`config.mk`:
```
export PLATFORM = asap7
export DESIGN_NAME = transmitter
export DESIGN_NICKNAME = d
export VERILOG_FILES = /design/src/rtl/transmitter_pkg.sv /design/src/rtl/transmitter_baud_tick.sv /design/src/rtl/transmitter.sv
export SDC_FILE = /design/constraint.sdc
export NUM_CORES = 1
export LEC_CHECK = 0
export ABC_AREA = 1
export BUFFER_PORTS_ARGS = -buffer_cell BUFx2_ASAP7_75t_R
export CORE_MARGIN = 0.5
export CORE_UTILIZATION = 54
export CORNER = TC
export DETAILED_ROUTE_END_ITERATION = 10
export GPL_ROUTABILITY_DRIVEN = 0
export PLACE_DENSITY = 0.78
export SYNTH_ARGS = -nofsm -noshare
export SYNTH_HDL_FRONTEND = slang
export SYNTH_SLANG_ARGS = --single-unit
```
`constraint.sdc`:
```
# times in ps, capacitances in fF
create_clock -name clk -period 295 [get_ports clk]
set_input_delay 29.5 -clock clk [delete_from_list [all_inputs] [get_ports clk]]
set_output_delay 29.5 -clock clk [all_outputs]
set_load 2 [all_outputs]
```
`src/rtl/transmitter_pkg.sv`:
```
// uartUtil: shared types and constants for the UART transmit path.
//   states_t  - transmitter frame states (IDLE, START, SEND, STOP)
//   START_BIT - line level of the start bit
//   STOP_BIT  - line level of the stop bit (also the idle level)
//   DATA_BITS - payload bits per frame
package uartUtil;

  typedef enum logic [1:0] {
    IDLE  = 2'd0,
    START = 2'd1,
    SEND  = 2'd2,
    STOP  = 2'd3
  } states_t;

  localparam logic START_BIT = 1'b0;
  localparam logic STOP_BIT  = 1'b1;
  localparam int   DATA_BITS = 8;

endpackage

```
`src/rtl/transmitter_baud_tick.sv`:
```
// baud_tick: bit-period counter for the UART transmitter.
// Counts 0..CLKS_PER_BIT-1 and flags the last cycle of each bit period.
// Ports:
//   clk     - system clock
//   rst     - synchronous active-high reset
//   clear   - restart the period at 0 on the next edge (state entry / idle)
//   bitTick - high in the final cycle of the current bit period
module baud_tick #(
  parameter int CLKS_PER_BIT = 1
) (
  input  logic clk,
  input  logic rst,
  input  logic clear,
  output logic bitTick
);

  localparam int W = $clog2(CLKS_PER_BIT + 1);
  localparam logic [W-1:0] LAST = W'(CLKS_PER_BIT - 1);

  logic [W-1:0] count;

  always_ff @(posedge clk) begin
    if (rst || clear || bitTick) count <= '0;
    else                         count <= count + W'(1);
  end

  assign bitTick = (count == LAST);

endmodule

```
`src/rtl/transmitter.sv`:
```
// transmitter: UART 8N1 transmit stage (start bit, 8 data bits LSB first,
// stop bit). Bytes are accepted through a valid/ready handshake.
// Optional feature macro: UART_TX_HOLD_REG_EN adds a one-byte holding
// register so the next byte can be accepted while a frame is on the line,
// giving back-to-back frames.
// Ports:
//   clk               - system clock, rising edge
//   rst               - synchronous active-high reset
//   byteToSend[7:0]   - byte to transmit, sampled on accept
//   sendValid         - byteToSend is valid
//   sendReady         - a byte can be accepted this cycle
//   transmitterOutput - registered serial line, idles high
//   busy              - a frame is in progress
//   done              - high in the final cycle of each stop bit
//
// state | meaning
// IDLE  | line high, waiting for a byte
// START | start bit on the line
// SEND  | data bits on the line, LSB first
// STOP  | stop bit on the line
module transmitter
  import uartUtil::*;
#(
  parameter int CLKS_PER_BIT = 1
) (
  input  logic       clk,
  input  logic       rst,
  input  logic [7:0] byteToSend,
  input  logic       sendValid,
  output logic       sendReady,
  output logic       transmitterOutput,
  output logic       busy,
  output logic       done
);

  localparam logic [2:0] LAST_BIT = 3'(DATA_BITS - 1);

  states_t    state, stateNext;
  logic [7:0] shiftReg, shiftNext, loadByte;
  logic [2:0] bitCounter, bitCntNext;
  logic       bitTick, accept, startReq, pending, lineNext, clearTick;

  assign accept = sendValid && sendReady;

`ifdef UART_TX_HOLD_REG_EN
  logic [7:0] holdReg;
  logic       holdFull, transfer;

  assign sendReady = !holdFull;
  assign startReq  = holdFull;
  assign pending   = holdFull;
  assign loadByte  = holdReg;
  // A frame start (from IDLE or straight out of STOP) consumes the held byte.
  assign transfer  = (stateNext == START) && (state != START);

  always_ff @(posedge clk) begin
    if (rst) begin
      holdReg  <= 8'h00;
      holdFull <= 1'b0;
    end else if (accept) begin
      // A new byte wins over a same-cycle transfer: the flag stays set.
      holdReg  <= byteToSend;
      holdFull <= 1'b1;
    end else if (transfer) begin
      holdFull <= 1'b0;
    end
  end
`else
  assign sendReady = (state == IDLE);
  assign startReq  = accept;
  assign pending   = 1'b0;
  assign loadByte  = byteToSend;
`endif

  always_comb begin
    stateNext  = state;
    shiftNext  = shiftReg;
    bitCntNext = 3'd0;
    case (state)
      IDLE:  if (startReq) stateNext = START;
      START: if (bitTick) stateNext = SEND;
      SEND: begin
        bitCntNext = bitCounter;
        if (bitTick) begin
          shiftNext  = shiftReg >> 1;
          bitCntNext = bitCounter + 3'd1;
          if (bitCounter == LAST_BIT) stateNext = STOP;
        end
      end
      STOP:  if (bitTick) stateNext = pending ? START : IDLE;
      default: stateNext = IDLE;
    endcase

    if ((stateNext == START) && (state != START)) shiftNext = loadByte;

    // The line is registered from the next state so the start bit appears
    // one cycle after accept.
    case (stateNext)
      START:   lineNext = START_BIT;
      SEND:    lineNext = shiftNext[0];
      default: lineNext = STOP_BIT;
    endcase
  end

  assign clearTick = (state == IDLE) || (stateNext != state);

  baud_tick #(.CLKS_PER_BIT(CLKS_PER_BIT)) u_baud_tick (
    .clk     (clk),
    .rst     (rst),
    .clear   (clearTick),
    .bitTick (bitTick)
  );

  always_ff @(posedge clk) begin
    if (rst) begin
      state             <= IDLE;
      shiftReg          <= 8'h00;
      bitCounter        <= 3'd0;
      transmitterOutput <= 1'b1;
    end else begin
      state             <= stateNext;
      shiftReg          <= shiftNext;
      bitCounter        <= bitCntNext;
      transmitterOutput <= lineNext;
    end
  end

  assign busy = (state != IDLE);
  assign done = (state == STOP) && bitTick;

endmodule

```
=== Yosys cells after proc, flatten, opt, wreduce, memory -nomap -nowiden ===
Index checks and enable logic that the tools add are counted.

* Flip-flop bits (word level): 15
* Output and inout bits: 4

* Bitwise operators: 2
* Reductions and logical operators: 11
* Mux-type cells: 10
* $add $sub $neg: 2
* Equal/unequal tests: 9

{| class="wikitable"
|+ Operators with widths
! operator !! count
|-
| $mux 8 || 3
|-
| $mux 2 || 5
|-
| $pmux 2 s4 || 1
|-
| $eq 2x2->1 const B || 3
|-
| $eq 2x1->1 const B || 2
|-
| $reduce_bool 2->1 || 2
|-
| $add 3x1->3 const B || 1
|-
| $eq 3x3->1 const B || 1
|-
| $logic_and 1x1->1 || 3
|-
| $logic_or 1x1->1 || 3
|-
| $logic_not 2->1 || 1
|-
| $ne 2x1->1 const B || 1
|-
| $ne 2x2->1 || 1
|-
| $ne 2x2->1 const B || 1
|-
| $not 1->1 || 2
|-
| $pmux 1 s2 || 1
|-
| $reduce_and 2->1 || 1
|-
| $reduce_or 2->1 || 1
|-
| $add 1x1->1 const B || 1
|}

=== Depth between registers and ports, before layout ===
Gate-level depths: netlist (run 1).

* Depth in word-level cells: 8
* Depth in mapped cells: 6
* Depth with buffers taken out: 6

=== Cells and area by module ===
A second synthesis (run 1) with hierarchy kept.

* Cells, all modules: 92
* Area total of the unflattened synthesis: 11.664 um^2

{| class="wikitable"
|+ Modules (own cells, without submodules)
! module !! times used !! area each (um^2) !! cells each !! sequential area each (um^2)
|-
| transmitter || 1 || 11.329 || 90 || 4.082
|-
| baud_tick || 1 || 0.335 || 2 || 0.292
|}

=== Least setup slack after synthesis (run 1) ===
Ideal clock, no wire load.

* Kind: flip-flop to flip-flop
* From: register state[0]
* To: register shiftReg[1]
* Path slack: 74.5 ps
* Library setup time: 21.1 ps
* Arrival: 199.4 ps
* Path buffers: 1
* Stages on the path, launching flop included: 6
* Path through: DFFHQNx1 > NAND2x2 > NOR2x2 > BUFx6f > OR3x1 > AOI21x1

* Cells in the longest elaborated chain, start to end: 8

{| class="wikitable"
|+ Ends and longest elaborated chain
! item !! RTL line !! RTL
|-
| start: declaration || transmitter.sv:38 || <nowiki>states_t state, stateNext;</nowiki>
|-
| start signal: assignment || transmitter.sv:121 || <nowiki>state <= stateNext;</nowiki>
|-
| $logic_not 2->1 || transmitter.sv:69, transmitter.sv:79 ||
|-
| $logic_and 1x1->1 || transmitter.sv:43 || <nowiki>assign accept = sendValid && sendReady;</nowiki>
|-
| $mux 2 || transmitter.sv:80 || <nowiki>IDLE: if (startReq) stateNext = START;</nowiki>
|-
| $pmux 2 s4 || transmitter.sv:79 || <nowiki>case (state)</nowiki>
|-
| $eq 2x1->1 || transmitter.sv:94 || <nowiki>if ((stateNext == START) && (state != START)) shiftNext = loadByte;</nowiki>
|-
| $logic_and 1x1->1 || transmitter.sv:94 ||
|-
| $ne 2x2->1 (no line) / $reduce_bool 2->1 (equally long branches) || n/a ||
|-
| $reduce_and 2->1 (no line) || n/a ||
|-
| end signal: assignment || transmitter.sv:122 || <nowiki>shiftReg <= shiftNext;</nowiki>
|-
| end: declaration || transmitter.sv:39 || <nowiki>logic [7:0] shiftReg, shiftNext, loadByte;</nowiki>
|}

Parallel ways exist; a longest one is shown, timed or not.
A chain may end at the register's enable or synchronous reset.

=== Final worst setup path (run 1) ===
* From: register state[0]
* To: output done

* Cells in the longest elaborated chain, start to end: 2

{| class="wikitable"
|+ Ends and longest elaborated chain
! item !! RTL line !! RTL
|-
| $eq 2x2->1 || transmitter.sv:129 || <nowiki>assign done = (state == STOP) && bitTick;</nowiki>
|-
| $logic_and 1x1->1 || transmitter.sv:129 ||
|-
| end: declaration || transmitter.sv:33 || <nowiki>output logic done</nowiki>
|}

Every way passes these cells.

==> impl_results.md, run 1 <==
* Outcome: completed
* Arr. time, crit path at 207 ps
* Hold slack final at 6.51 ps
* Top cells by count, synth: INVx1 (17), DFFHQNx1 (15), AOI21x1 (10)
* Max_cap viols at 0
* Fmax at 4230 MHz
* I/O pin total at 15
* Final hold violation count at 0
* Number of distinct library cells after synthesis at 20
* Largest net degree at the start of global routing at 16
* Post-layout minimum cycle time at 236 ps
* Fraction of layout cells with a size suffix above 1 at 24.1%
* Post-CTS Hold Buffers at 0
* Clk pin slew, worst setup/hold paths at 27 ps
* CP Data Required Time at 266 ps
* RSZ-0062 raised after global routing: false
* DRT antenna net count at 0
* DP HPWL at 127 µm
* Initial core utilization at 58.7%
* Seq/Total Area, Yosys at 38.0%
* H-tree depth at 1
* CTS tree: done
* Routed WL at 158 µm
* GRT busiest layer: M2
* Post-layout instance area at 13.4 µm²
* Total number of yosys warnings at 1
* GR Util M4 at 2.18%
* Worst-Skew Late Latency at 43 ps
* Final worst slack at 58.8 ps
* Rows at 16
* DRT iter0 DRCs at 19
* Post-synth top area cell: DFFHQNx1
* Fill count at 109
* Synth Flop Type: DFFHQNx1
* Slew @ Worst Pin at 69.4 ps
* PwrDens at 9600 mW/mm²
* Async S/R FF share, synth at 0%
* Port Buffer Count at 14
* Total Negative Setup Slacks at 0 ps
* Die height at 5.62 µm
* TritonCTS Buffers at 3
* Diode count at 0
* FF+latch count, synth at 15
* Clock tree sinks at 15
* Full die area at 31.5 µm²
* Post-Syn Area at 11.5 µm²
* Nets at 120
* Crit share post-route at 80.1%
* DR WL/cell at 1.13 µm
* Global Route M2 Usage at 15.5%
* Synthesized net count at 104
* Post-Synthesis Cells at 93
* Vias in the first global route at 707
* Area Overhead vs Synth at 16.3%
* Setup CP Type: register to output pin
* Worst Hold Class: input pin to register
* Setup violators final at 0
* Setup WS pre-CTS at 69.4 ps
* Max Transition Viols Final at 0
* Total gr overflow at 0
* Drt pass-1 iters at 2
* Area share of the largest cell type after synthesis at 38.0%
* Max VDD drop at 2920 µV
* Max Buffers Root-to-Sink at 2
* Die X at 5.62 µm
* Syn Area/Cell at 0.124 µm²
* Residual DRC at 0
* Post-Route Skew at 3.12 ps
* Post-Place Cell Area at 13.1 µm²
* Core Area at 19.6 µm²
* Slew headroom at 78.3%
* Post-CTS Setup Inserts at 0
* Leak Pwr at 10.1 nW
* Crit end category: output pin
* Top post-synthesis cells by area: DFFHQNx1 (38%), AOI21x1 (10%), AOI22x1 (7.6%)
* DR vias/cell at 5.39
* Tot Pwr at 0.000128 W
* Post-CTS sizing at 0
* Most common cell in the synthesized netlist: INVx1
* Crit Path Max Fanout at 4
* Startpoint Class: register
* Global-route wire length before repair at 269 µm
* Routed vias at 755
* Clock root buffer: BUFx2
* GRT M3 Usage at 14.5%
* Tot GR Track Use at 7.19%
## final cells by class
cell class	instances	area [µm²]	share of cell area (%)
tie	1	0.0437	0.327
sequential	15	4.37	32.7
clock buffer	4	0.292	2.18
timing repair buffer	14	1.02	7.63
inverter	19	0.860	6.43
multi-input combinational	55	5.86	43.8
tap	32	0.933	6.97
## power breakdown
part / switching [W] / internal (W)
sequential: 0.00000337 / 0.0000649
combinational: 0.0000168 / 0.0000107
clock: 0.0000188 / 0.0000138
total: 0.0000390 / 0.0000895
## layout by cell type, fill, tap and decap left out
cell      instances
BUFx2            18
INVx1            17
DFFHQNx1         15
AOI21x1          10
OR3x1             8
NOR2x1            8
NAND2x1           8
AOI22x1           6
AND3x1            4
OAI21x1           3
INVx2             2
AO21x1            2
OR2x2             2
NAND2x2           1
NAND3x2           1
NOR2x2            1
AND2x2            1
TIELOx1           1
## routing by layer
layer | up-vias | routed length [µm]
M3 | 29 | 83
M5 | 0 | 4
M7 | - | 0
M2 | 393 | 60
M4 | 10 | 10
M1 | 323 | -
M6 | 0 | 0
## critical path, stage by stage, from the launching register on
cell and delay [ps]:
DFFHQNx1 79, INVx1 32, AND3x1 30, BUFx2 21
## final timing paths
path,startpoint,end,slack (ps),cells past startpoint
max reg2reg,state[1]$_SDFF_PP0_,shiftReg[2]$_SDFFE_PP0P_,69,5
min reg2reg,bitCounter[1]$_SDFFE_PP0N_,bitCounter[1]$_SDFFE_PP0N_,66,2
max,state[0]$_SDFF_PP0_,done,59,3
min,byteToSend[3],shiftReg[3]$_SDFFE_PP0P_,7,3
## kinds of logic (layout without fill, tap and decap cells)
family | after synthesis | count (layout) | share of synthesized area (%)
simple gates | 34 | 34 | 28.6
compound gates | 21 | 21 | 22.3
buf+inv | 22 | 37 | 10.6
flops | 15 | 15 | 38.0
other cells | 1 | 1 | 0.380
## stage by stage
stage | cells | util, %
5_1_grt | 140 | 68.3
4_1_cts | 140 | 68.3
3_5_place_dp | 136 | 66.8
3_3_place_gp | 136 | 66.8
2_1_floorplan | 93 | -
6_report | 140 | 68.3
## sequential cells by signal (all words and copies together) (netlist names)
register and flops:
bitCounter 3, shiftReg 8, state 2, transmitterOutput 1, u_baud_tick.count 1
Power figures use the tool's default switching activity.
==> run 2: changes to the inputs <==
--- a/config.mk
+++ b/config.mk
@@ -5,14 +5,14 @@
 export SDC_FILE = /design/constraint.sdc
 export NUM_CORES = 1
 export LEC_CHECK = 0
-export ABC_AREA = 1
+export ABC_AREA = 0
 export BUFFER_PORTS_ARGS = -buffer_cell BUFx2_ASAP7_75t_R
 export CORE_MARGIN = 0.5
-export CORE_UTILIZATION = 54
+export CORE_UTILIZATION = 49
 export CORNER = TC
 export DETAILED_ROUTE_END_ITERATION = 10
 export GPL_ROUTABILITY_DRIVEN = 0
-export PLACE_DENSITY = 0.78
+export PLACE_DENSITY = 0.75
 export SYNTH_ARGS = -nofsm -noshare
 export SYNTH_HDL_FRONTEND = slang
 export SYNTH_SLANG_ARGS = --single-unit
==> constraint.sdc (replaced) <==
# times in ps, capacitances in fF
create_clock -name clk -period 200 [get_ports clk]
set_input_delay 20 -clock clk [delete_from_list [all_inputs] [get_ports clk]]
set_output_delay 20 -clock clk [all_outputs]
set_load 2 [all_outputs]
==> impl_results.md, run 2 <==
* Outcome: finished with violations
* Failing checks: negative setup slack
* Max reg flops at 8
* Port Buffer Count at 14
* Largest registers: shiftReg (8), bitCounter (3), state (2)
* TritonCTS Buffers at 3
* DRT iter0 DRCs at 3
* Routed vias at 801
* Vias in the first global route at 764
* Final hold violation count at 0
* Total number of yosys warnings at 1
* Top cells by count, synth: DFFHQNx1 (15), NAND2x1 (11), OR3x1 (10), AOI21x1 (8), OA21x2 (8)
* Clock tree sinks at 15
* I/O pin total at 15
* FF+latch count, synth at 15
* Drt pass-1 iters at 2
* Fmax at 4870 MHz
* Full die area at 33.1 µm²
* Multi-input logic area at 5.99 µm²
* Area Overhead vs Synth at 32.3%
* Top post-synthesis cells by area: DFFHQNx1 (40%), NAND2x1 (8.7%), AOI21x1 (8.4%)
* Max Buffers Root-to-Sink at 2
* Synthesized net count at 94
* Diode count at 0
* Fill count at 115
* Post-Layout Cell Count at 146
* Top reg by flops: shiftReg
* Crit Path Max Fanout at 4
* Setup CP Type: register to output pin
* Post-Route Skew at 2.62 ps
* CP peak stage delay at 69 ps
* Hold slack final at 5.24 ps
* WL M3 at 87 µm
* Slew headroom at 85.8%
* Leak Pwr at 12.9 nW
* Synth Flop Type: DFFHQNx1
* DR WL/cell at 1.23 µm
* Clock root buffer: BUFx2
* Global-route wire length before repair at 300 µm
* Max VDD drop at 6960 µV
* Worst Hold Class: input pin to register
* Crit end category: output pin
* Die X at 5.75 µm
* Seq/Total Area, Yosys at 39.6%
* H-tree depth at 1
* DP HPWL at 127 µm
* Most common cell after layout, fill and taps aside: BUFx2
* Setup violators final at 9
* Wire length on M2 at 77 µm
* Post-Syn Area at 11.1 µm²
* Routed WL at 180 µm
* CP cell instances: BUFx3 > NAND2x2 > INVx1 > BUFx3
* Max Transition Viols Final at 0
* Post-Synthesis Cells at 83
* Crit-path most repeated cell: BUFx3
* Post-synth top area cell: DFFHQNx1
* PwrDens at 14,500 mW/mm²
* Arr. time, crit path at 185 ps
* Area share of the largest cell type after synthesis at 39.6%
* Clk pin slew, worst setup/hold paths at 27 ps
* Tot GR Track Use at 6.86%
* Total gr overflow at 0
* Worst path slowest cell: DFFHQNx1
* Register Area at 4.37 µm²
* Placed insts at 135
* Initial core utilization at 51.3%
* Most common cell in the synthesized netlist: DFFHQNx1
* Syn Area/Cell at 0.133 µm²
* CTS tree: done
* Max_cap viols at 0
* DRT antenna net count at 0
* Slew @ Worst Pin at 45.4 ps
* Crit share post-route at 103%
* Worst-Skew Late Latency at 43 ps
* RSZ-0062 raised after global routing: true
* DR vias/cell at 5.49
* Core Area at 21.6 µm²
* Final worst slack at -5.22 ps
* Nets at 124
* M4 wire len at 13 µm
* Async S/R FF share, synth at 0%
* Largest net degree at the start of global routing at 16
* Fraction of layout cells with a size suffix above 1 at 50.9%
* Commonest cells after routing, fill and taps aside: BUFx2 (19), DFFHQNx1 (15), OR3x1 (10), NAND2x1 (10), BUFx3 (10)
* Rows at 17
* Startpoint Class: register
* Die height at 5.75 µm
* CP Data Required Time at 180 ps
* Residual DRC at 0
* Post-layout minimum cycle time at 205 ps
* Number of distinct library cells after synthesis at 21
run 2: through the flow:
step / cell area (µm²) / TNS [ps] / setup WS [ps] / total power [W] / util (%)
detailed placement: 13.5 / -18.7 / -3.50 / 0.000159 / 62.4
floorplan: 11.1 / 0 / 0.680 / 0.000146 / -
CTS: 14.4 / -17.1 / -5.61 / 0.000210 / 67.0
finish: 14.6 / -31.7 / -5.22 / 0.000212 / 67.8
global route: 14.6 / -85.9 / -10.6 / 0.000217 / 67.8
global placement: 13.5 / -0.253 / -0.253 / 0.000158 / 62.4
run 2: cell families after synthesis:
logic type / after synthesis / synth area share [%]
buf+inv: 11 / 7.52
other cells: 1 / 0.396
xor+xnor: 1 / 1.45
flops: 15 / 39.6
simple gates: 33 / 26.4
compound gates: 22 / 24.7
run 2: final cells by class:
| cell class | instances | share of cell area [%] |
|---|---|---|
| flip-flops and latches | 15 | 29.9 |
| inverters | 7 | 2.59 |
| clock buffers | 4 | 1.99 |
| repair buffers | 29 | 17.4 |
| tie cells | 1 | 0.299 |
| well taps | 34 | 6.78 |
| multi-input cells | 56 | 41.0 |
run 2: repair_timing:
item                       4_1_cts  5_1_grt
setup endpoints to repair        9       13
hold buffers                     2        0
gates cloned                     0        1
pin swaps                        1        2
resized for setup                9        1
hold endpoints to repair         2        0
setup buffers                    3        1
run 2: where the power goes:
| group | switching, W | internal, W |
|---|---|---|
| clock network | 0.0000284 | 0.0000204 |
| registers | 0.00000365 | 0.0000966 |
| logic | 0.0000292 | 0.0000337 |
run 2: path summary, 6_finish.rpt:
path / from / end / slack, ps / cells after the start
max reg2reg: state[0]$_SDFF_PP0_ / transmitterOutput$_SDFF_PP1_ / -4 / 5
max: state[1]$_SDFF_PP0_ / sendReady / -5 / 4
min: rst / shiftReg[2]$_SDFFE_PP0P_ / 5 / 3
min reg2reg: shiftReg[2]$_SDFFE_PP0P_ / shiftReg[2]$_SDFFE_PP0P_ / 64 / 2
run 2: critical path: cells and delay by family (launching register included):
family | cells | cell delay [ps]
flops | 1 | 69
simple gates | 1 | 13
buf+inv | 3 | 59
run 2: per-layer routing:
layer / vias up / part of all wire, % / GRT usage (%)
M2: 410 / 43 / 16.9
M1: 339 / - / -
M7: - / 0 / 0
M6: 0 / 0 / 0
M5: 0 / 1.1 / 2.09
M3: 41 / 48 / 12.5
M4: 11 / 7.2 / 2.28
